File: src/rtl/spi_slave_pkg.sv
// Shared definitions for the SPI slave: register offsets, STATUS bit
// positions and the transfer state encoding.
package spi_slave_pkg;

  localparam logic [15:0] ADDR_CTRL   = 16'h0000;
  localparam logic [15:0] ADDR_MODE   = 16'h0004;
  localparam logic [15:0] ADDR_STATUS = 16'h0008;
  localparam logic [15:0] ADDR_TXDATA = 16'h000C;
  localparam logic [15:0] ADDR_RXDATA = 16'h0010;
  localparam logic [15:0] ADDR_IE     = 16'h0014;

  localparam int STAT_RXV  = 0;
  localparam int STAT_TXE  = 1;
  localparam int STAT_OVR  = 2;
  localparam int STAT_UDR  = 3;
  localparam int STAT_BUSY = 4;

  typedef enum logic {
    S_IDLE  = 1'b0,
    S_SHIFT = 1'b1
  } state_e;

endpackage

File: src/rtl/spi_sync.sv
// Multi-flop synchronizer for one asynchronous input, with single-cycle
// rise/fall pulses derived from the synchronized level.
module spi_sync #(
  parameter int   STAGES = 2,   // at least 2
  parameter logic INIT   = 1'b0
) (
  input  logic clk,
  input  logic rst,
  input  logic d,
  output logic q,
  output logic rise,
  output logic fall
);

  // sr[STAGES-1] is the synchronized level, sr[STAGES] its previous value.
  logic [STAGES:0] sr;

  // NOTE: sequential state uses non-blocking assignments so every flop
  // samples the pre-edge value of its neighbour, giving a true shift chain.
  always_ff @(posedge clk or posedge rst) begin
    if (rst) sr <= {(STAGES + 1){INIT}};
    else     sr <= {sr[STAGES-1:0], d};
  end

  assign q    = sr[STAGES-1];
  assign rise = sr[STAGES-1] & ~sr[STAGES];
  assign fall = ~sr[STAGES-1] & sr[STAGES];

endmodule

File: src/rtl/spi_slave.sv
// SPI slave (modes 0-3, MSB first, 8-bit) with a small register interface,
// status flags and a level interrupt, all in the clk domain.
module spi_slave
  import spi_slave_pkg::*;
#(
  parameter int SYNC_STAGES = 2
) (
  input  logic        clk,
  input  logic        rst,
  input  logic [15:0] rw_addr,
  input  logic        wr_en,
  input  logic [31:0] wr_data,
  input  logic [3:0]  wr_strb,
  input  logic        rd_en,
  output logic [31:0] rd_data,
  input  logic        spi_sck,
  input  logic        spi_mosi,
  input  logic        spi_cs_n,
  output logic        spi_miso,
  output logic        spi_miso_oe,
  output logic        irq
);

  state_e      state;
  logic        en, cpha, cpol;
  logic [3:0]  ie;
  logic        rxv, txe, ovr, udr;
  logic [7:0]  tx_data, rx_data, shreg;
  logic [2:0]  bit_cnt;
  logic [4:0]  status;

  logic sck_q, sck_rise, sck_fall;
  logic cs_q, cs_rise, cs_fall;
  logic mosi_s, mosi_rise, mosi_fall;

  spi_sync #(.STAGES(SYNC_STAGES), .INIT(1'b0)) u_sync_sck (
    .clk(clk), .rst(rst), .d(spi_sck), .q(sck_q), .rise(sck_rise), .fall(sck_fall));
  spi_sync #(.STAGES(SYNC_STAGES), .INIT(1'b1)) u_sync_cs (
    .clk(clk), .rst(rst), .d(spi_cs_n), .q(cs_q), .rise(cs_rise), .fall(cs_fall));
  spi_sync #(.STAGES(SYNC_STAGES), .INIT(1'b0)) u_sync_mosi (
    .clk(clk), .rst(rst), .d(spi_mosi), .q(mosi_s), .rise(mosi_rise), .fall(mosi_fall));

  logic unused_ok;
  assign unused_ok = ^{wr_data[31:8], sck_q, cs_q, mosi_rise, mosi_fall};

  // Bus decode
  logic wr_ok, wr_ctrl, wr_mode, wr_status, wr_tx, wr_ie, rd_rx;
  assign wr_ok     = wr_en && (wr_strb == 4'b1111);
  assign wr_ctrl   = wr_ok && (rw_addr == ADDR_CTRL);
  assign wr_mode   = wr_ok && (rw_addr == ADDR_MODE);
  assign wr_status = wr_ok && (rw_addr == ADDR_STATUS);
  assign wr_tx     = wr_ok && (rw_addr == ADDR_TXDATA);
  assign wr_ie     = wr_ok && (rw_addr == ADDR_IE);
  assign rd_rx     = rd_en && (rw_addr == ADDR_RXDATA);

  // Leading edge leaves the CPOL idle level; CPHA picks which edge samples.
  logic lead_edge, trail_edge, sample_edge, shift_edge;
  assign lead_edge   = cpol ? sck_fall : sck_rise;
  assign trail_edge  = cpol ? sck_rise : sck_fall;
  assign sample_edge = cpha ? trail_edge : lead_edge;
  assign shift_edge  = cpha ? lead_edge  : trail_edge;

  logic       start, stop, byte_done, load;
  logic [7:0] load_byte, rx_byte;
  assign start     = (state == S_IDLE) && cs_fall && en;
  assign stop      = (state == S_SHIFT) && (cs_rise || !en);
  assign byte_done = (state == S_SHIFT) && !stop && sample_edge && (bit_cnt == 3'd7);
  assign load      = start || byte_done;
  assign load_byte = txe ? 8'hFF : tx_data;
  assign rx_byte   = {shreg[6:0], mosi_s};

  always_ff @(posedge clk or posedge rst) begin
    if (rst) begin
      state       <= S_IDLE;
      shreg       <= '0;
      bit_cnt     <= '0;
      spi_miso    <= 1'b1;
      spi_miso_oe <= 1'b0;
    end else begin
      case (state)
        S_IDLE: begin
          if (start) begin
            state       <= S_SHIFT;
            spi_miso_oe <= 1'b1;
            bit_cnt     <= '0;
            shreg       <= load_byte;
            spi_miso    <= load_byte[7];
          end
        end
        S_SHIFT: begin
          if (stop) begin
            state       <= S_IDLE;
            spi_miso_oe <= 1'b0;
            spi_miso    <= 1'b1;
            bit_cnt     <= '0;
          end else if (sample_edge) begin
            bit_cnt <= bit_cnt + 3'd1;
            shreg   <= byte_done ? load_byte : rx_byte;
            if (byte_done) spi_miso <= load_byte[7];
          end else if (shift_edge) begin
            spi_miso <= shreg[7];
          end
        end
        default: state <= S_IDLE;
      endcase
    end
  end

  // Register file and flags; simultaneous set events take priority over clears.
  always_ff @(posedge clk or posedge rst) begin
    if (rst) begin
      en      <= 1'b0;
      cpha    <= 1'b0;
      cpol    <= 1'b0;
      ie      <= '0;
      rxv     <= 1'b0;
      txe     <= 1'b1;
      ovr     <= 1'b0;
      udr     <= 1'b0;
      tx_data <= '0;
      rx_data <= '0;
      irq     <= 1'b0;
    end else begin
      if (wr_ctrl) en <= wr_data[0];
      if (wr_mode && (state != S_SHIFT)) {cpol, cpha} <= wr_data[1:0];
      if (wr_ie) ie <= wr_data[3:0];
      if (wr_tx) tx_data <= wr_data[7:0];

      // A write coincident with a load keeps the new byte pending.
      if (wr_tx)              txe <= 1'b0;
      else if (load && !txe)  txe <= 1'b1;

      if (load && txe)                           udr <= 1'b1;
      else if (wr_status && wr_data[STAT_UDR])   udr <= 1'b0;

      if (byte_done && rxv && !rd_rx)            ovr <= 1'b1;
      else if (wr_status && wr_data[STAT_OVR])   ovr <= 1'b0;

      if (byte_done && (!rxv || rd_rx)) begin
        rx_data <= rx_byte;
        rxv     <= 1'b1;
      end else if (rd_rx) begin
        rxv     <= 1'b0;
      end

      irq <= |(status[3:0] & ie);
    end
  end

  // NOTE: every combinational output gets a default first so no path
  // through the block leaves it unassigned and infers a latch.
  always_comb begin
    status            = '0;
    status[STAT_RXV]  = rxv;
    status[STAT_TXE]  = txe;
    status[STAT_OVR]  = ovr;
    status[STAT_UDR]  = udr;
    status[STAT_BUSY] = (state == S_SHIFT);
  end

  always_comb begin
    rd_data = '0;
    case (rw_addr)
      ADDR_CTRL:   rd_data[0]   = en;
      ADDR_MODE:   rd_data[1:0] = {cpol, cpha};
      ADDR_STATUS: rd_data[4:0] = status;
      ADDR_RXDATA: rd_data[7:0] = rx_data;
      ADDR_IE:     rd_data[3:0] = ie;
      default:     ;
    endcase
  end

endmodule
File: config.mk
export PLATFORM = asap7
export DESIGN_NAME = spi_slave
export DESIGN_NICKNAME = d
export VERILOG_FILES = /design/src/rtl/spi_slave_pkg.sv /design/src/rtl/spi_sync.sv /design/src/rtl/spi_slave.sv
export SDC_FILE = /design/constraint.sdc
export NUM_CORES = 1
export LEC_CHECK = 0
export BUFFER_PORTS_ARGS = -buffer_cell BUFx3_ASAP7_75t_R
export CORE_ASPECT_RATIO = 0.8
export CORE_MARGIN = 1.2
export CORE_UTILIZATION = 35
export CORNER = WC
export DETAILED_ROUTE_END_ITERATION = 10
export GPL_ROUTABILITY_DRIVEN = 0
export PLACE_DENSITY = 0.61
export SLEW_MARGIN = 20
export SYNTH_ARGS = -nofsm -noshare
export SYNTH_HDL_FRONTEND = slang
export SYNTH_SLANG_ARGS = --single-unit
File: constraint.sdc
# times in ps, capacitances in fF
create_clock -name clk -period 470 [get_ports clk]
set_input_delay 23.5 -clock clk [delete_from_list [all_inputs] [get_ports clk]]
set_output_delay 23.5 -clock clk [all_outputs]
set_load 2 [all_outputs]
File: asap7_excerpts/config.mk
# Excerpt of asap7/config.mk
# A value set with ?= is a default, which the design's own settings replace.
export DONT_USE_CELLS          = *x1p*_ASAP7* *xp*_ASAP7*
export DONT_USE_CELLS          += SDF* ICG*
export MIN_ROUTING_LAYER       ?= M2
export MIN_CLK_ROUTING_LAYER   ?= M4
export MAX_ROUTING_LAYER       ?= M7
File: asap7_excerpts/tech.lef
# Excerpt of asap7/lef/asap7_tech_1x_201209.lef
LAYER M1
  TYPE ROUTING ;
  DIRECTION VERTICAL ;
  PITCH 0.036 ;
  WIDTH 0.018 ;
END M1
LAYER M2
  TYPE ROUTING ;
  DIRECTION HORIZONTAL ;
  WIDTH 0.018 ;
  PITCH 0.045 0.036 ;
END M2
LAYER M3
  TYPE ROUTING ;
  DIRECTION VERTICAL ;
  PITCH 0.036 ;
  WIDTH 0.018 ;
END M3
LAYER M4
  TYPE ROUTING ;
  DIRECTION HORIZONTAL ;
  PITCH 0.048 ;
  WIDTH 0.024 ;
END M4
LAYER M5
  TYPE ROUTING ;
  DIRECTION VERTICAL ;
  PITCH 0.048 ;
  WIDTH 0.024 ;
END M5
LAYER M6
  TYPE ROUTING ;
  DIRECTION HORIZONTAL ;
  PITCH 0.064 ;
  WIDTH 0.032 ;
END M6
LAYER M7
  TYPE ROUTING ;
  DIRECTION VERTICAL ;
  PITCH 0.064 ;
  WIDTH 0.032 ;
  TYPE ROUTING ;
  DIRECTION VERTICAL ;
END M7
# Excerpt of asap7/lef/asap7sc7p5t_28_R_1x_220121a.lef
SITE asap7sc7p5t
  CLASS CORE ;
  SIZE 0.054 BY 0.270 ;
END asap7sc7p5t
File: asap7_excerpts/setRC.tcl
# Excerpt of asap7/setRC.tcl
# Resistance in kohm and capacitance in fF, per um of wire. Final timing uses extracted values instead.
set_layer_rc -layer M2 -resistance 4.62311E-02 -capacitance 1.84542E-01
set_layer_rc -layer M3 -resistance 3.63251E-02 -capacitance 1.53955E-01
set_layer_rc -layer M4 -resistance 2.03083E-02 -capacitance 1.89434E-01
set_layer_rc -layer M5 -resistance 1.93005E-02 -capacitance 1.71593E-01
set_layer_rc -layer M6 -resistance 1.18619E-02 -capacitance 1.76146E-01
set_layer_rc -layer M7 -resistance 1.25311E-02 -capacitance 1.47030E-01
set_wire_rc -signal -resistance 3.23151E-02 -capacitance 1.73323E-01
set_wire_rc -clock -resistance 5.13971E-02 -capacitance 1.44549E-01
File: asap7_excerpts/cells.lib
/* Excerpt of the cell library that the flow read, with its values unchanged. It holds, for a
   selection of cell families, the type with the most instances after synthesis (run 1). Some cells
   of the worst setup path after layout (run 1) are included. Some of that path's arcs have their
   delay table, in full. The other tables are samples, cut to their first index points. Units and
   nominal conditions, the same in each file, are given once. Everything else is left out. */
/* asap7/lib/NLDM/asap7sc7p5t_INVBUF_RVT_SS_nldm_220122.lib.gz */
library (asap7sc7p5t_INVBUF_RVT_SS_nldm_211120) {
  delay_model : table_lookup;
  capacitive_load_unit (1,ff);
  leakage_power_unit : "1pW";
  time_unit : "1ps";
  voltage_unit : "1V";
  input_threshold_pct_fall : 50;
  input_threshold_pct_rise : 50;
  nom_temperature : 100;
  nom_voltage : 0.63;
  output_threshold_pct_fall : 50;
  output_threshold_pct_rise : 50;
  slew_lower_threshold_pct_fall : 10;
  slew_lower_threshold_pct_rise : 10;
  slew_upper_threshold_pct_fall : 90;
  slew_upper_threshold_pct_rise : 90;
  operating_conditions (PVT_0P63V_100C) {
    process : 1;
    temperature : 100;
    voltage : 0.63;
  }
  cell (BUFx2_ASAP7_75t_R) {
    area : 0.0729;
    leakage_power () {
      value : 1885.9;
    }
    pin (Y) {
      direction : output;
      function : "A";
      max_capacitance : 92.16;
    }
    pin (A) {
      direction : input;
      capacitance : 0.5065;
      rise_capacitance : 0.5065;
      fall_capacitance : 0.506375;
    }
  }
  cell (INVx1_ASAP7_75t_R) {
    area : 0.04374;
    leakage_power () {
      value : 707.158;
    }
    pin (Y) {
      direction : output;
      function : "!A";
      max_capacitance : 46.08;
    }
    pin (A) {
      direction : input;
      capacitance : 0.578766;
      rise_capacitance : 0.578766;
      fall_capacitance : 0.578112;
    }
  }
}
/* asap7/lib/NLDM/asap7sc7p5t_OA_RVT_SS_nldm_211120.lib.gz */
library (asap7sc7p5t_OA_RVT_SS_nldm_211120) {
  power_lut_template (power_template_7x7_x1) {
    variable_1 : input_transition_time;
    variable_2 : total_output_net_capacitance;
  }
  cell (OA21x2_ASAP7_75t_R) {
    area : 0.10206;
    leakage_power () {
      value : 2495.68;
    }
    pin (Y) {
      direction : output;
      function : "(A1 * B) + (A2 * B)";
      max_capacitance : 92.16;
      internal_power () {
        related_pin : "B";
        when : "(!A1 * A2)";
        rise_power (power_template_7x7_x1) {
          index_1 ("5, 10, 20");
          index_2 ("1.44, 2.88");
          values ( \
            "0.137654, 0.143701", \
            "0.135728, 0.141562", \
            "0.132475, 0.137758" \
          );
        }
      }
    }
    pin (A1) {
      direction : input;
      capacitance : 0.513005;
      rise_capacitance : 0.508331;
      fall_capacitance : 0.513005;
    }
    pin (A2) {
      direction : input;
      capacitance : 0.542924;
      rise_capacitance : 0.542924;
      fall_capacitance : 0.542145;
    }
    pin (B) {
      direction : input;
      capacitance : 0.531608;
      rise_capacitance : 0.531608;
      fall_capacitance : 0.525547;
    }
  }
}
/* asap7/lib/NLDM/asap7sc7p5t_SEQ_RVT_SS_nldm_220123.lib */
library (asap7sc7p5t_SEQ_RVT_SS_nldm_220123) {
  lu_table_template (delay_template_7x7) {
    variable_1 : input_net_transition;
    variable_2 : total_output_net_capacitance;
  }
  power_lut_template (passive_power_template_7x1) {
    variable_1 : input_transition_time;
  }
  cell (DFFASRHQNx1_ASAP7_75t_R) {
    area : 0.37908;
    leakage_power () {
      value : 4004.39;
    }
    pin (QN) {
      direction : output;
      function : "IQN";
      max_capacitance : 46.08;
      timing () {
        related_pin : "CLK";
        timing_sense : non_unate;
        timing_type : rising_edge;
        cell_fall (delay_template_7x7) {
          index_1 ("5, 10, 20, 40, 80, 160, 320");
          index_2 ("0.72, 1.44, 2.88, 5.76, 11.52, 23.04, 46.08");
          values ( \
            "80.3453, 89.6984, 103.894, 124.444, 157.11, 215.258, 327.35", \
            "82.1774, 91.5516, 105.75, 126.286, 158.988, 217.08, 329.112", \
            "85.879, 95.2297, 109.433, 129.978, 162.66, 220.817, 332.963", \
            "92.7843, 102.134, 116.347, 136.878, 169.595, 227.733, 339.94", \
            "103.8, 113.186, 127.4, 147.952, 180.674, 238.76, 350.848", \
            "119.48, 128.851, 143.06, 163.615, 196.357, 254.443, 366.515", \
            "141.763, 151.05, 165.217, 185.76, 218.484, 276.574, 388.898" \
          );
        }
      }
    }
    pin (CLK) {
      direction : input;
      capacitance : 0.433982;
      rise_capacitance : 0.433982;
      fall_capacitance : 0.433396;
      internal_power () {
        when : "(!D * !RESETN * !SETN * !QN)";
        rise_power (passive_power_template_7x1) {
          index_1 ("5, 10, 20");
          values ( \
            "0.212268, 0.210696, 0.208206" \
          );
        }
      }
    }
    pin (D) {
      direction : input;
      capacitance : 0.527811;
      rise_capacitance : 0.527811;
      fall_capacitance : 0.521693;
    }
    pin (RESETN) {
      direction : input;
      capacitance : 0.704025;
      rise_capacitance : 0.704025;
      fall_capacitance : 0.701066;
    }
    pin (SETN) {
      direction : input;
      capacitance : 1.02641;
      rise_capacitance : 1.02641;
      fall_capacitance : 1.0259;
    }
    ff (IQN,IQNN) {
      clear : "!SETN";
      clocked_on : "CLK";
      next_state : "!D";
      preset : "!RESETN";
    }
  }
}
/* asap7/lib/NLDM/asap7sc7p5t_SIMPLE_RVT_SS_nldm_211120.lib.gz */
library (asap7sc7p5t_SIMPLE_RVT_SS_nldm_211120) {
  lu_table_template (delay_template_7x7_x1) {
    variable_1 : input_net_transition;
    variable_2 : total_output_net_capacitance;
  }
  cell (NOR2x2_ASAP7_75t_R) {
    area : 0.1458;
    pin (Y) {
      direction : output;
      function : "(!A * !B)";
      max_capacitance : 92.16;
      timing () {
        related_pin : "A";
        timing_sense : negative_unate;
        timing_type : combinational;
        cell_fall (delay_template_7x7_x1) {
          index_1 ("5, 10, 20, 40, 80, 160, 320");
          index_2 ("1.44, 2.88, 5.76, 11.52, 23.04, 46.08, 92.16");
          values ( \
            "11.87, 15.5269, 22.6704, 36.7496, 64.7385, 120.591, 232.216", \
            "13.6307, 17.3218, 24.4752, 38.583, 66.4719, 122.514, 233.964", \
            "17.3394, 21.0261, 28.1682, 42.2903, 70.3239, 126.044, 237.526", \
            "23.4837, 28.217, 35.8655, 49.7861, 77.8658, 133.561, 245", \
            "32.3433, 38.6908, 49.063, 65.4783, 93.3332, 148.762, 260.024", \
            "44.9581, 53.5705, 68.2918, 90.2638, 124.331, 180.395, 291.219", \
            "63.4885, 75.2719, 95.1089, 125.308, 172.747, 242.665, 354.188" \
          );
        }
      }
    }
    pin (A) {
      direction : input;
      capacitance : 1.81013;
      rise_capacitance : 1.75854;
      fall_capacitance : 1.81013;
    }
    pin (B) {
      direction : input;
      capacitance : 1.92722;
      rise_capacitance : 1.92722;
      fall_capacitance : 1.9247;
    }
  }
}
### Yosys cells after proc, flatten, opt, wreduce, memory -nomap -nowiden

Index checks and enable logic that the tools add are counted.

| operators by class | value |
|---|---|
| $add $sub $neg | 1 |
| muxes and demuxes | 39 |
| eq/ne operators | 14 |
| reduce and logical (&&, ||, !) cells | 39 |
| bitwise operators | 10 |

Operators by type and width:

| kind | number |
|---|---|
| $mux 8 | 5 |
| $eq 16x4->1 const B | 2 |
| $eq 16x5->1 const B | 2 |
| $logic_and 1x1->1 | 21 |
| $mux 1 | 21 |
| $eq 16x3->1 const B | 1 |
| $logic_not 16->1 | 1 |
| $pmux 8 s2 | 1 |
| $mux 3 | 4 |
| $pmux 1 s2 | 4 |
| $reduce_bool 2->1 | 4 |
| $pmux 2 s3 | 1 |
| $pmux 3 s2 | 1 |
| $reduce_and 3->1 | 2 |
| $logic_not 1->1 | 5 |
| $not 1->1 | 5 |
| $pmux 1 s5 | 1 |
| $and 1x1->1 | 4 |
| $and 4x4->4 | 1 |
| $eq 4x4->1 const B | 1 |
| $ne 2x1->1 const B | 2 |
| $ne 2x2->1 const B | 2 |
| $ne 4x1->1 const B | 1 |
| $ne 4x2->1 const B | 1 |
| 7 further kinds | 10 |

| storage, ports and cells | value |
|---|---|
| flip-flop bits (word level) | 50 |
| logic and storage cells | 122 |
| output and inout port bits | 35 |
| input bits | 59 |

### Depth between registers and ports, before layout

Gate-level depths: netlist (run 1).

| logic depth | value |
|---|---|
| word-level depth | 12 |
| gate-level depth with buffers | 7 |
| gate-level depth less buffers | 5 |

### Cells and area by module

Synthesis (run 1) repeated with hierarchy kept, for this count alone.

| unflattened totals | value |
|---|---|
| cells, all modules | 290 |
| area, all modules | 42.092 µm² |

By module, submodules not included:

| module | seq. area each (µm²) | area each (µm²) | instances | cells each |
|---|---|---|---|---|
| spi_slave | 15.921 | 37.325 | 1 | 263 |
| spi_sync | 1.137 | 1.589 | 3 | 9 |

### Worst setup path after synthesis (run 1)

No wires, ideal clock.

| timing | value |
|---|---|
| kind | register -> register |
| start point | reg cpol |
| end point | reg rx_data[0] |
| clock period less this slack | 439.6 ps |
| setup time | 39.4 ps |
| data arrival time | 400.2 ps |
| slack | 30.4 ps |
| cell stages (with the launch flop) | 8 |
| cell sequence | DFFASRHQNx1 -> XNOR2x2 -> OR3x1 -> BUFx3 -> AO211x2 -> BUFx2 -> OA21x2 -> AOI21x1 |

| on the way | value |
|---|---|
| cells in the longest elaborated chain, start to end | 5 |
| elaborated cells between the ends (all ways) | 6 |
| classes of those cells | mux: 3; reduce/logical: 3 |

RTL lines:

| element | RTL line | source |
|---|---|---|
| start, declared | spi_slave.sv:25 | `logic en, cpha, cpol;` |
| start signal, assigned | spi_slave.sv:125 | `if (wr_mode && (state != S_SHIFT)) {cpol, cpha} <= wr_data[1:0];` |
| $mux 1, on equally long branches | spi_slave.sv:58, spi_slave.sv:59 |  |
| $mux 1 * | spi_slave.sv:60 | `assign sample_edge = cpha ? trail_edge : lead_edge;` |
| $logic_and 1x1->1 * (2 in series) | spi_slave.sv:67 | `assign byte_done = (state == S_SHIFT) && !stop && sample_edge && (bit_cnt == 3'd7);` |
| $logic_and 1x1->1 * | spi_slave.sv:139 | `if (byte_done && (!rxv \|\| rd_rx)) begin` |
| end signal, assigned | spi_slave.sv:140 | `rx_data <= rx_byte;` |
| end, declared | spi_slave.sv:28 | `logic [7:0] tx_data, rx_data, shreg;` |

Mark *: on every way between the ends. The rest lies on a longest branch, timed or not.
A chain may end at the register's enable or synchronous reset.

### Worst setup path in the final report (run 1)

| timing | value |
|---|---|
| start point | reg cpol |
| end point | reg rx_data[2] |

The elaborated chain is that of the path after synthesis.

### Use of the excerpt's cells after synthesis (run 1)

Instances and area:

| cell type | number | area of all instances (µm²) |
|---|---|---|
| DFFASRHQNx1 | 50 | 18.954 |
| BUFx2 | 33 | 2.406 |
| OA21x2 | 29 | 2.960 |
| INVx1 | 22 | 0.962 |
| types not in the excerpt (30) | 142 | 15.411 |
| total | 276 | 40.693 |

### Worst setup path after layout (run 1), arc by arc

With extracted wires. A load is pins plus wire; the timer also models wire resistance, so a delay can differ from the table's value at that load.

| start of the path | value |
|---|---|
| kind | register -> register |
| clock arrival at the launching flip-flop | 84.5 ps |

Arc by arc:

| cell type | pins | edge in and out | input wire delay (ps) | slew at the input (ps) | load capacitance (fF) | cell delay (ps) | arrival at the output (ps) |
|---|---|---|---|---|---|---|---|
| DFFASRHQNx1 | CLK->QN | rise->fall | 0.0 | 43.0 | 1.52 | 103.8 | 188.2 |
| XNOR2x2 | A->Y | fall->rise | 0.1 | 45.5 | 2.15 | 55.3 | 243.6 |
| OR3x1 | C->Y | rise->rise | 0.3 | 24.9 | 3.99 | 48.8 | 292.7 |
| AO211x2 | A1->Y | rise->rise | 0.3 | 63.9 | 14.09 | 100.2 | 393.2 |
| NOR2x2 | A->Y | rise->fall | 3.8 | 114.6 | 8.60 | 66.2 | 463.2 |
| AOI21x1 | A2->Y | fall->rise | 1.1 | 74.1 | 0.63 | 26.6 | 491.0 |

| end of the path | value |
|---|---|
| data arrival time | 491.0 ps |
| required time | 525.0 ps |
| slack | 34.0 ps |

==> key figures, run 1 <==
Setup path
  • Critical Path RT: 525 ps
  • Worst path max stage delay: 104 ps
  • Worst r2r src: cpol$_DFFE_PP0P_
  • Worst R2R Setup Slack: 34 ps
  • Crit path kind: flip-flop to flip-flop
  • CP endpoint kind: flip-flop
  • Crit start category: flip-flop
  • Worst path arrival time: 491 ps
  • Bufs and invs on worst path: 0
  • Critical-path maximum fanout: 19
  • Max stage delay cell, worst path: DFFASRHQNx1
  • CP Cell Sequence: XNOR2x2 -> OR3x1 -> AO211x2 -> NOR2x2 -> AOI21x1
  • WP depth: 5
  • Largest delay share family, worst path: compound AO/OA/AOI/OAI gates
  • Reg2reg path depth: 5
  • Worst r2r dst: rx_data[2]$_DFFE_PP0P_

Clock tree
  • CTS root buf: BUFx4
  • Clock Path Buffers: 2
  • Worst-path clk slew: 43 ps
  • H-tree depth: 2
  • CTS Sinks: 50
  • Cts bufs inserted: 5
  • CTS tree: built
  • Worst skew pair latency: 85 ps

Hold path
  • Hold Path Class: input port to flip-flop
  • Hold-critical path endpoint: en$_DFFE_PP0P_
  • Hold path start: rw_addr[3]
  • Min-Delay Path Depth: 4

Routing
  • Detail Route Antenna Nets: 0
  • DRT M2 WL: 342 um
  • Post-DR wirelength/cell: 1.74 um
  • Pre-antenna DRT Iters: 2
  • Vias: 2988
  • Routed wire length: 828 um
  • DR WL M3: 345 um
  • Routed M4 length: 85 um
  • DRC Markers: 0
  • Drt via density: 6.29
  • DR iter-0 viols: 33

Timing
  • RSZ-0062 raised after global routing: false
  • Slew Limit Fails: 0
  • Relative slew slack: 55.5%
  • Fin Clk Skew: 5.98 ps
  • Peak Freq: 2290 MHz
  • Fin crit period: 436 ps
  • Tightest Pin Transition: 143 ps
  • Setup Viol. Count Final: 0
  • Fin. Hold Viols: 0
  • Final Cycle Share: 92.8%
  • Final worst hold slack: 1.51 ps
  • Setup TNS: 0 ps
  • Fin worst setup slack: 34.0 ps

Flow run
  • Total of max-cap violations: 0

Synthesis
  • Yosys reg bits: 50
  • Synth cell types: 34
  • Total number of yosys warnings: 1
  • Ys async rst share: 100%
  • Register area share after synthesis: 46.6%
  • Top_reg_cell synth: DFFASRHQNx1
  • Syn Inst Count: 276
  • Synthesized area per cell: 0.147 um^2
  • Mapped Area: 40.7 um^2

Power
  • Maximum vdd drop: 1560 uV
  • Part of the power in the clock network: 25.1%
  • Sequential share of power: 49.2%
  • LEAKAGE: 0.561 uW
  • PwrDens: 4700 nW/um^2
  • Pint: 163 uW
  • Comb pwr share: 25.7%
  • Net Sw Power: 77.1 uW
  • Total power: 241 uW
  • Switching portion of total power: 32.0%

Layout
  • Share of layout cells above drive strength 1: 41.5%
  • Area Growth Syn to Fin: 25.9%
  • Design Area, Final: 51.2 um^2
  • ANT cells: 0
  • Nets: 463

Placement
  • Placed instance area: 48.2 um^2
  • Hpwl dp: 639 um
  • Post-place setup slack: 11.4 ps
  • Port Buffers: 45

GRT
  • GR Overflow Total: 0
  • GRT Util Overall: 5.85%
  • Largest net degree at the start of global routing: 20
  • Vias in the first global route: 2809
  • First-pass GRT wire length: 1330 um

Floorplan
  • I/O pin count: 94
  • Die W: 14.5 um
  • Die Area: 174 um^2
  • Initial Utilization: 35.9%
  • Floorplan core area: 113 um^2
  • Rows: 35
  • Die height: 12.0 um

Status
  • Status: complete, no violations
-- flip-flops by register name, summed over array words and instances, names as in the netlist, 2 cells and up --
signal / cells
bit_cnt: 3
ie: 4
rx_data: 8
shreg: 8
tx_data: 8
u_sync_cs.sr: 3
u_sync_mosi.sr: 2
u_sync_sck.sr: 3
-- cell families after synthesis --
family / synth area share (%)
XOR/XNOR: 0.788
buffers and inverters: 10.1
AND/OR/NAND/NOR: 16.4
flip-flops: 46.6
AO/OA/AOI/OAI: 25.9
other: 0.215
-- power groups by stage --
| stage | clock [uW] | sequential [uW] | combinational (uW) |
|---|---|---|---|
| floorplan | 0 | 120 | 49.2 |
| detailed placement | 0 | 121 | 58.6 |
| finish | 60.5 | 119 | 61.8 |
| global placement | 0 | 121 | 57.2 |
| CTS | 61.2 | 118 | 61.9 |
| global route | 63.9 | 120 | 65.6 |
-- timing repair --
action / 4_1_cts / 5_1_grt
endpoints found under the setup margin: 0 / 8
gates resized for setup: 0 / 1
hold buffers: 28 / 0
setup buffers: 0 / 0
hold endpoints to repair: 54 / 0
-- synth_stat cells, types with 2 or more instances --
| library cell | n | area, um^2 |
|---|---|---|
| AOI21x1 | 13 | 1.52 |
| AO32x1 | 2 | 0.233 |
| BUFx3 | 4 | 0.350 |
| INVx1 | 22 | 0.962 |
| OR5x2 | 2 | 0.262 |
| OAI22x1 | 9 | 1.31 |
| NOR2x1 | 5 | 0.437 |
| OA211x2 | 9 | 1.05 |
| INVx2 | 2 | 0.117 |
| NAND2x1 | 21 | 1.84 |
| OR2x2 | 3 | 0.262 |
| OR3x1 | 7 | 0.612 |
| AO211x2 | 2 | 0.467 |
| XNOR2x2 | 2 | 0.321 |
| OA21x2 | 29 | 2.96 |
| BUFx6f | 2 | 0.292 |
| AO21x1 | 14 | 1.22 |
| OR5x1 | 2 | 0.233 |
| OR4x2 | 4 | 0.467 |
| BUFx2 | 33 | 2.41 |
| OA22x2 | 2 | 0.292 |
| OAI21x1 | 4 | 0.467 |
| OR4x1 | 9 | 0.919 |
| OA222x2 | 4 | 0.700 |
| AND4x1 | 2 | 0.204 |
| NAND3x1 | 2 | 0.321 |
| AND2x2 | 10 | 0.875 |
| DFFASRHQNx1 | 50 | 19.0 |
-- tightest hold or removal path: cells and delay by family --
| kind | cells | cell delay (ps) |
|---|---|---|
| buffers and inverters | 1 | 26 |
| AND/OR/NAND/NOR | 2 | 42 |
| AO/OA/AOI/OAI | 1 | 24 |
-- through the flow --
step | std cells | utilization, %
after CTS | 475 | 45.2
after global routing | 475 | 45.2
after global placement | 437 | 42.2
final | 475 | 45.2
after detailed placement | 439 | 42.5
after floorplan | 348 | -
-- placed cells by master (no fill, tap or decap), drive strengths merged, types with 5 or more instances in the layout --
cell,Yosys,final
OA21,29,29
NAND2,22,22
AO21,14,14
TIELO,1,24
TIEHI,1,50
AND2,10,10
INV,24,25
OR3,7,7
OAI22,9,9
OR4,13,13
NOR2,5,5
AOI21,13,13
DFFASRHQN,50,50
OA211,9,9
BUF,39,95
-- worst max-delay path by stage --
stage	from	endpoint	slack [ps]
final	cpol$_DFFE_PP0P_	rx_data[2]$_DFFE_PP0P_	34
after global routing	cpol$_DFFE_PP0P_	rx_data[4]$_DFFE_PP0P_	14
after CTS	cpol$_DFFE_PP0P_	rx_data[3]$_DFFE_PP0P_	6
after detailed placement	cpol$_DFFE_PP0P_	rx_data[0]$_DFFE_PP0P_	11
after global placement	cpol$_DFFE_PP0P_	rx_data[0]$_DFFE_PP0P_	18
after floorplan	cpol$_DFFE_PP0P_	rx_data[0]$_DFFE_PP0P_	30
-- cell type report --
type                       count  area [um^2]
multi-input combinational    161         17.6
fill                         602         62.0
tap                           70         2.04
tie                           74         3.24
timing repair buffer          88         7.36
sequential                    50         19.0
clock buffer                   7        0.889
clock inverter                 1       0.0875
inverter                      24         1.09
-- per-layer routing --
| metal | vias to the layer above | global-route usage (%) | share of wire [%] |
|---|---|---|---|
| M1 | 1126 | - | - |
| M2 | 1618 | 14.6 | 41 |
| M3 | 192 | 9.96 | 42 |
| M4 | 52 | 1.74 | 10 |
| M5 | 0 | 2.72 | 6.8 |
| M6 | 0 | 0 | 0 |
| M7 | - | 0 | 0 |
(Power assumes the default switching activity.)
==> run 2: changes to the inputs <==
- ABC_AREA: not set -> 1
- PLACE_DENSITY: 0.61 -> 0.6
==> run 2 against run 1 <==
Effect of this change:
- largest cell class is now multi-input combinational cells
- cell area grew 9.8%
- fmax shrank 3.2%
- worst setup slack worse by 15 ps
- worst hold slack worse by 2.7 ps
- wire length grew 6.6%
- flip-flop and latch count did not move
- critical path depth is 2 higher
- first-iteration DRC count up 76%
- area after synthesis grew 14%
- the flow now finishes with violations (negative hold slack)
- clock power decreased by 17%
- largest power group unchanged
- critical endpoint is now rx_data[4]$_DFFE_PP0P_
- global-route usage shrank 0.15 points
==> key figures, run 2 <==
Synthesis
  • Post-synthesis xor/xnor area fraction: 0.689%
  • Adder-cell share of the synthesized area: 0%
  • Ys async rst share: 100%
  • Share of the synthesized area in the top cell type: 40.7%
  • Simple-Gate Fraction of Synth Area: 29.0%
  • Largest area contributor in the netlist: DFFASRHQNx1
  • Synth cell types: 32
  • Area contributors post-synth: DFFASRHQNx1 (41%), NAND2x1 (8.6%), OAI21x1 (7.5%)
  • Synthesized area per cell: 0.132 um^2
  • Largest family of logic cells by synthesized area: simple AND/OR/NAND/NOR gates
  • Syn Inst Count: 352
  • Top_reg_cell synth: DFFASRHQNx1
  • Yosys reg bits: 50
  • Mapped Area: 46.5 um^2
  • Register area share after synthesis: 40.7%
  • Commonest cells post-synth: INVx1 (56), DFFASRHQNx1 (50), NAND2x1 (46)
  • Compound-Gate Fraction of Synth Area: 17.9%
  • Most numerous cell in the Yosys netlist: INVx1
  • Total number of yosys warnings: 1

Floorplan
  • I/O pin count: 94
  • Die height: 12.7 um
  • Die Area: 194 um^2
  • Initial Utilization: 36.4%
  • Floorplan core area: 128 um^2
  • Rows: 37
  • Die W: 15.3 um

Routing
  • Pre-antenna DRT Iters: 4
  • DR iter-0 viols: 58
  • Detail Route Antenna Nets: 0
  • Post-DR wirelength/cell: 1.60 um
  • Vias: 3194
  • Drt via density: 5.79
  • Routed wire length: 883 um
  • DRC Markers: 0

Clock tree
  • H-tree depth: 2
  • CTS Sinks: 50
  • Cts bufs inserted: 5
  • Worst-path clk slew: 43 ps
  • Clock Path Buffers: 2
  • CTS root buf: BUFx4
  • Number of post-CTS setup repair buffers: 0
  • CTS tree: built
  • Worst skew pair latency: 86 ps

Setup path
  • Critical-path maximum fanout: 9
  • Critical Path RT: 527 ps
  • Worst path arrival time: 507 ps
  • Crit path kind: flip-flop to flip-flop
  • Crit start category: flip-flop
  • Worst R2R Setup Slack: 19 ps
  • CP endpoint kind: flip-flop

Layout
  • Area Growth Syn to Fin: 21.0%
  • Fin cells: 552
  • Most frequent cells in the layout: INVx1 (55), DFFASRHQNx1 (50), TIEHIx1 (50)
  • Commonest non-fill, non-tap cell in the layout: INVx1
  • Top flop regs: rx_data x8, shreg x8, tx_data x8
  • ANT cells: 0
  • Share of layout cells above drive strength 1: 25.3%
  • Nets: 536

Placement
  • Hpwl dp: 703 um
  • Port Buffers: 45
  • Placed cell count: 518

GRT
  • Grt M3 use: 10.5%
  • GRT Util Overall: 5.70%
  • M2 Usage GRT: 13.5%
  • Largest net degree at the start of global routing: 28
  • GR Overflow Total: 0
  • First-pass GRT wire length: 1420 um
  • M4 global-route usage: 1.68%
  • GR peak layer: M2
  • Vias in the first global route: 3006

Power
  • LEAKAGE: 0.537 uW
  • Part of the power in the clock network: 21.9%
  • Maximum vdd drop: 1400 uV
  • Pint: 145 uW
  • Total power: 231 uW
  • Switching portion of total power: 36.8%
  • Comb pwr share: 33.0%
  • PwrDens: 4100 nW/um^2
  • Sequential share of power: 45.2%
  • Net Sw Power: 85.0 uW

Timing
  • Slew Limit Fails: 0
  • Peak Freq: 2220 MHz
  • Relative slew slack: 38.3%
  • RSZ-0062 raised after global routing: false
  • Fin Clk Skew: 6.27 ps
  • Setup TNS: 0 ps
  • Fin. Hold Viols: 1
  • Tightest Pin Transition: 197 ps
  • Fin crit period: 451 ps
  • Final worst hold slack: -1.21 ps
  • Setup Viol. Count Final: 0
  • Final Cycle Share: 95.9%

Status
  • Failing checks: negative hold slack
  • Status: finished, violations left

Flow run
  • Total of max-cap violations: 0

Hold path
  • Hold Path Class: input port to asynchronous set/reset pin
==> run 2: final timing paths <==
kind                                             start                          end  depth (start not counted)
min in group clk                            wr_data[4]       tx_data[4]$_DFFE_PP0P_                          5
hold reg to reg            u_sync_mosi.sr[0]$_DFF_PP0_  u_sync_mosi.sr[1]$_DFF_PP0_                          1
max in group asynchronous                          rst       rx_data[6]$_DFFE_PP0P_                          4
hold / removal                                     rst   u_sync_sck.sr[0]$_DFF_PP0_                          3
setup reg to reg                      cpol$_DFFE_PP0P_       rx_data[4]$_DFFE_PP0P_                          7
setup / recovery                      cpol$_DFFE_PP0P_       rx_data[4]$_DFFE_PP0P_                          7
==> run 2: timing repair <==
action / CTS / global route
resized for setup: 0 / 0
hold buffers: 26 / 0
endpoints found under the hold margin: 40 / 0
==> run 2: per-layer routing <==
| metal | routed length (um) | vias up |
|---|---|---|
| M7 | 0 | - |
| M6 | 0 | 2 |
| M5 | 55 | 2 |
| M4 | 63 | 50 |
| M3 | 406 | 143 |
| M2 | 357 | 1741 |
| M1 | - | 1256 |
==> run 2: cell families after synthesis <==
logic type	after synthesis
and+or+nand+nor	132
buffers and inverters	92
AOI/OAI and AO/OA	74
DFF	50
xor gates and xnor gates	2
other	2
==> run 2: power by group through the flow <==
stage	Sequential (uW)	Combinational, uW	Clock [uW]
5_1_grt	105	80.8	55.1
2_1_floorplan	106	62.7	0
3_3_place_gp	107	72.5	0
4_1_cts	104	76.3	51.8
6_report	104	76.1	50.5
3_5_place_dp	107	73.2	0
==> run 2: layout make-up <==
| cell class | count | area, um^2 |
|---|---|---|
| Inverter | 61 | 2.78 |
| Timing Repair Buffer | 77 | 6.30 |
| Multi-Input combinational cell | 208 | 22.1 |
| Fill cell | 681 | 71.6 |
| Clock inverter | 2 | 0.160 |
| Sequential cell | 50 | 19.0 |
| Clock buffer | 6 | 0.583 |
| Tie cell | 74 | 3.24 |
| Tap cell | 74 | 2.16 |
==> run 2: through the flow <==
| stage | cell area (um^2) | hold WS, ps | setup slack (ps) | util, % |
|---|---|---|---|---|
| final | 56.3 | -1.21 | 19.4 | 44.0 |
| after global routing | 56.3 | 1.67 | 1.40 | 44.0 |
| after CTS | 56.3 | 1.29 | 23.4 | 44.0 |
| after detailed placement | 53.6 | 28.2 | 28.2 | 42.0 |
| after global placement | 53.6 | 28.3 | 32.7 | 42.0 |
| after floorplan | 49.7 | 4.64 | 70.0 | - |
==> run 2: critical path: stages, from the launching register on <==
cell,delay (ps)
DFFASRHQNx1,127
XOR2x2,64
NAND2x1,32
AOI21x1,36
NAND2x1,39
BUFx2,71
OAI21x1,26
NAND2x1,22
==> run 3: changes to the inputs <==
- ABC_AREA: 1 -> not set
- CTS_BUF_LIST: not set -> BUFx16f_ASAP7_75t_R
- PLACE_DENSITY: 0.6 -> 0.61
==> run 3 against run 2 <==
Effect of this change:
- the run now ends clean
- non-clock buffer count is 5 lower
- fmax is 3.7% higher
- sequential share of layout area is 3.5 points higher
- clock skew is 2.8 ps lower
- core utilization is 0.92 points higher
- combinational power is 21% lower
- wire length is 7.5% lower
- cell count is 17% lower
- worst setup slack better by 16 ps
- clock power is 92% higher
==> key figures, run 3 (synthesis results as in run 1) <==
Floorplan
  • Die W: 14.5 um
  • Rows: 35
  • Die Area: 174 um^2
  • Die height: 12.0 um
  • Floorplan core area: 113 um^2
  • Initial Utilization: 35.9%
  • I/O pin count: 94

Setup path
  • Worst r2r src: cpol$_DFFE_PP0P_
  • Critical Path RT: 447 ps
  • Crit path from: rw_addr[9]
  • Crit start category: input port
  • Worst path max stage delay: 104 ps
  • Worst R2R Setup Slack: 36 ps
  • Critical-path maximum fanout: 7
  • Largest delay share family, worst path: simple AND/OR/NAND/NOR gates
  • CP endpoint kind: primary output
  • CP Cell Sequence: BUFx3 -> OR4x1 -> OR5x2 -> OR4x1 -> BUFx2 -> OAI22x1 -> BUFx3
  • Crit path kind: input port to primary output
  • Bufs and invs on worst path: 3
  • Worst path arrival time: 411 ps
  • Max stage delay cell, worst path: OR5x2

Timing
  • Fin worst setup slack: 35.4 ps
  • Tightest Pin Transition: 145 ps
  • Relative slew slack: 54.7%
  • Fin. Hold Viols: 0
  • Fin Clk Skew: 3.44 ps
  • Slew Limit Fails: 0
  • Setup TNS: 0 ps
  • Final worst hold slack: 2.88 ps
  • Peak Freq: 2300 MHz
  • RSZ-0062 raised after global routing: false
  • Final Cycle Share: 92.5%
  • Fin crit period: 435 ps
  • Setup Viol. Count Final: 0

Clock tree
  • H-tree depth: 2
  • Number of post-CTS setup repair buffers: 0
  • Worst-path clk slew: 17 ps
  • Clock Path Buffers: 2
  • CTS tree: built
  • CTS Sinks: 50
  • CTS root buf: BUFx16f
  • Cts bufs inserted: 5
  • Worst skew pair latency: 57 ps

Layout
  • Final core utilization: 44.9%
  • Nets: 447
  • Share of layout cells above drive strength 1: 39.1%
  • Fin cells: 459
  • Area Growth Syn to Fin: 25.1%
  • ANT cells: 0
  • Most frequent cells in the layout: DFFASRHQNx1 (50), TIEHIx1 (50), BUFx3 (47)
  • Fillers: 595
  • Top flop regs: rx_data x8, shreg x8, tx_data x8

Placement
  • Hpwl dp: 639 um
  • Placed cell count: 439
  • Post-place setup slack: 11.4 ps
  • Port Buffers: 45

GRT
  • First-pass GRT wire length: 1310 um
  • Largest net degree at the start of global routing: 20
  • GRT Util Overall: 5.79%
  • Vias in the first global route: 2718
  • GR Overflow Total: 0

Routing
  • Pre-antenna DRT Iters: 2
  • Routed wire length: 817 um
  • Drt via density: 6.38
  • Detail Route Antenna Nets: 0
  • Vias: 2930
  • Post-DR wirelength/cell: 1.78 um
  • DR iter-0 viols: 46
  • DRC Markers: 0

Flow run
  • Total of max-cap violations: 0

Hold path
  • Hold Path Class: input port to flip-flop
  • Hold path start: wr_data[1]

Power
  • PwrDens: 5440 nW/um^2
  • LEAKAGE: 0.566 uW
  • Maximum vdd drop: 1960 uV

Status
  • Status: complete, no violations
-- run 3: layout make-up --
cell class	instances	area (um^2)	share of cell area, %
well taps	70	2.04	4.01
repair buffers	72	6.20	12.2
flip-flops and latches	50	19.0	37.2
tie cells	74	3.24	6.36
clock buffers	5	1.60	3.15
multi-input cells	161	17.6	34.5
inverters	24	1.09	2.15
clock inverters	3	0.204	0.401
-- run 3: path summary, 6_finish.rpt --
kind	to	depth (start not counted)
setup / recovery	rd_data[4]	7
hold / removal	tx_data[1]$_DFFE_PP0P_	2
setup reg to reg	rx_data[2]$_DFFE_PP0P_	5
hold reg to reg	u_sync_cs.sr[1]$_DFF_PP1_	1
max in group asynchronous	txe$_DFFE_PP1P_	6
min in group asynchronous	u_sync_sck.sr[0]$_DFF_PP0_	4
-- run 3: power breakdown --
| group | switching, uW | total, uW | internal, uW |
|---|---|---|---|
| clock network | 37.8 | 96.9 | 59.1 |
| logic | 30.3 | 60.1 | 29.4 |
| registers | 14.5 | 120 | 105 |
-- run 3: layer usage --
layer  wire, um  up-vias  GRT usage (%)
M7            0        -              0
M6            0        0              0
M5           56        0           2.93
M4           80       50           1.81
M3          337      187           9.68
M2          342     1599           14.3
M1            -     1094              -
-- run 3: metrics by stage --
step / power, uW / cell area, um^2
after floorplan: 169 / 43.8
after global placement: 178 / 47.8
after detailed placement: 180 / 48.2
after CTS: 278 / 50.8
after global routing: 286 / 50.9
final: 277 / 50.9
-- run 3: what timing repair did --
action | in CTS | in global routing
hold endpoints to repair | 11 | 1
hold buffers | 11 | 1
endpoints found under the setup margin | 0 | 8
gates resized for setup | 0 | 1
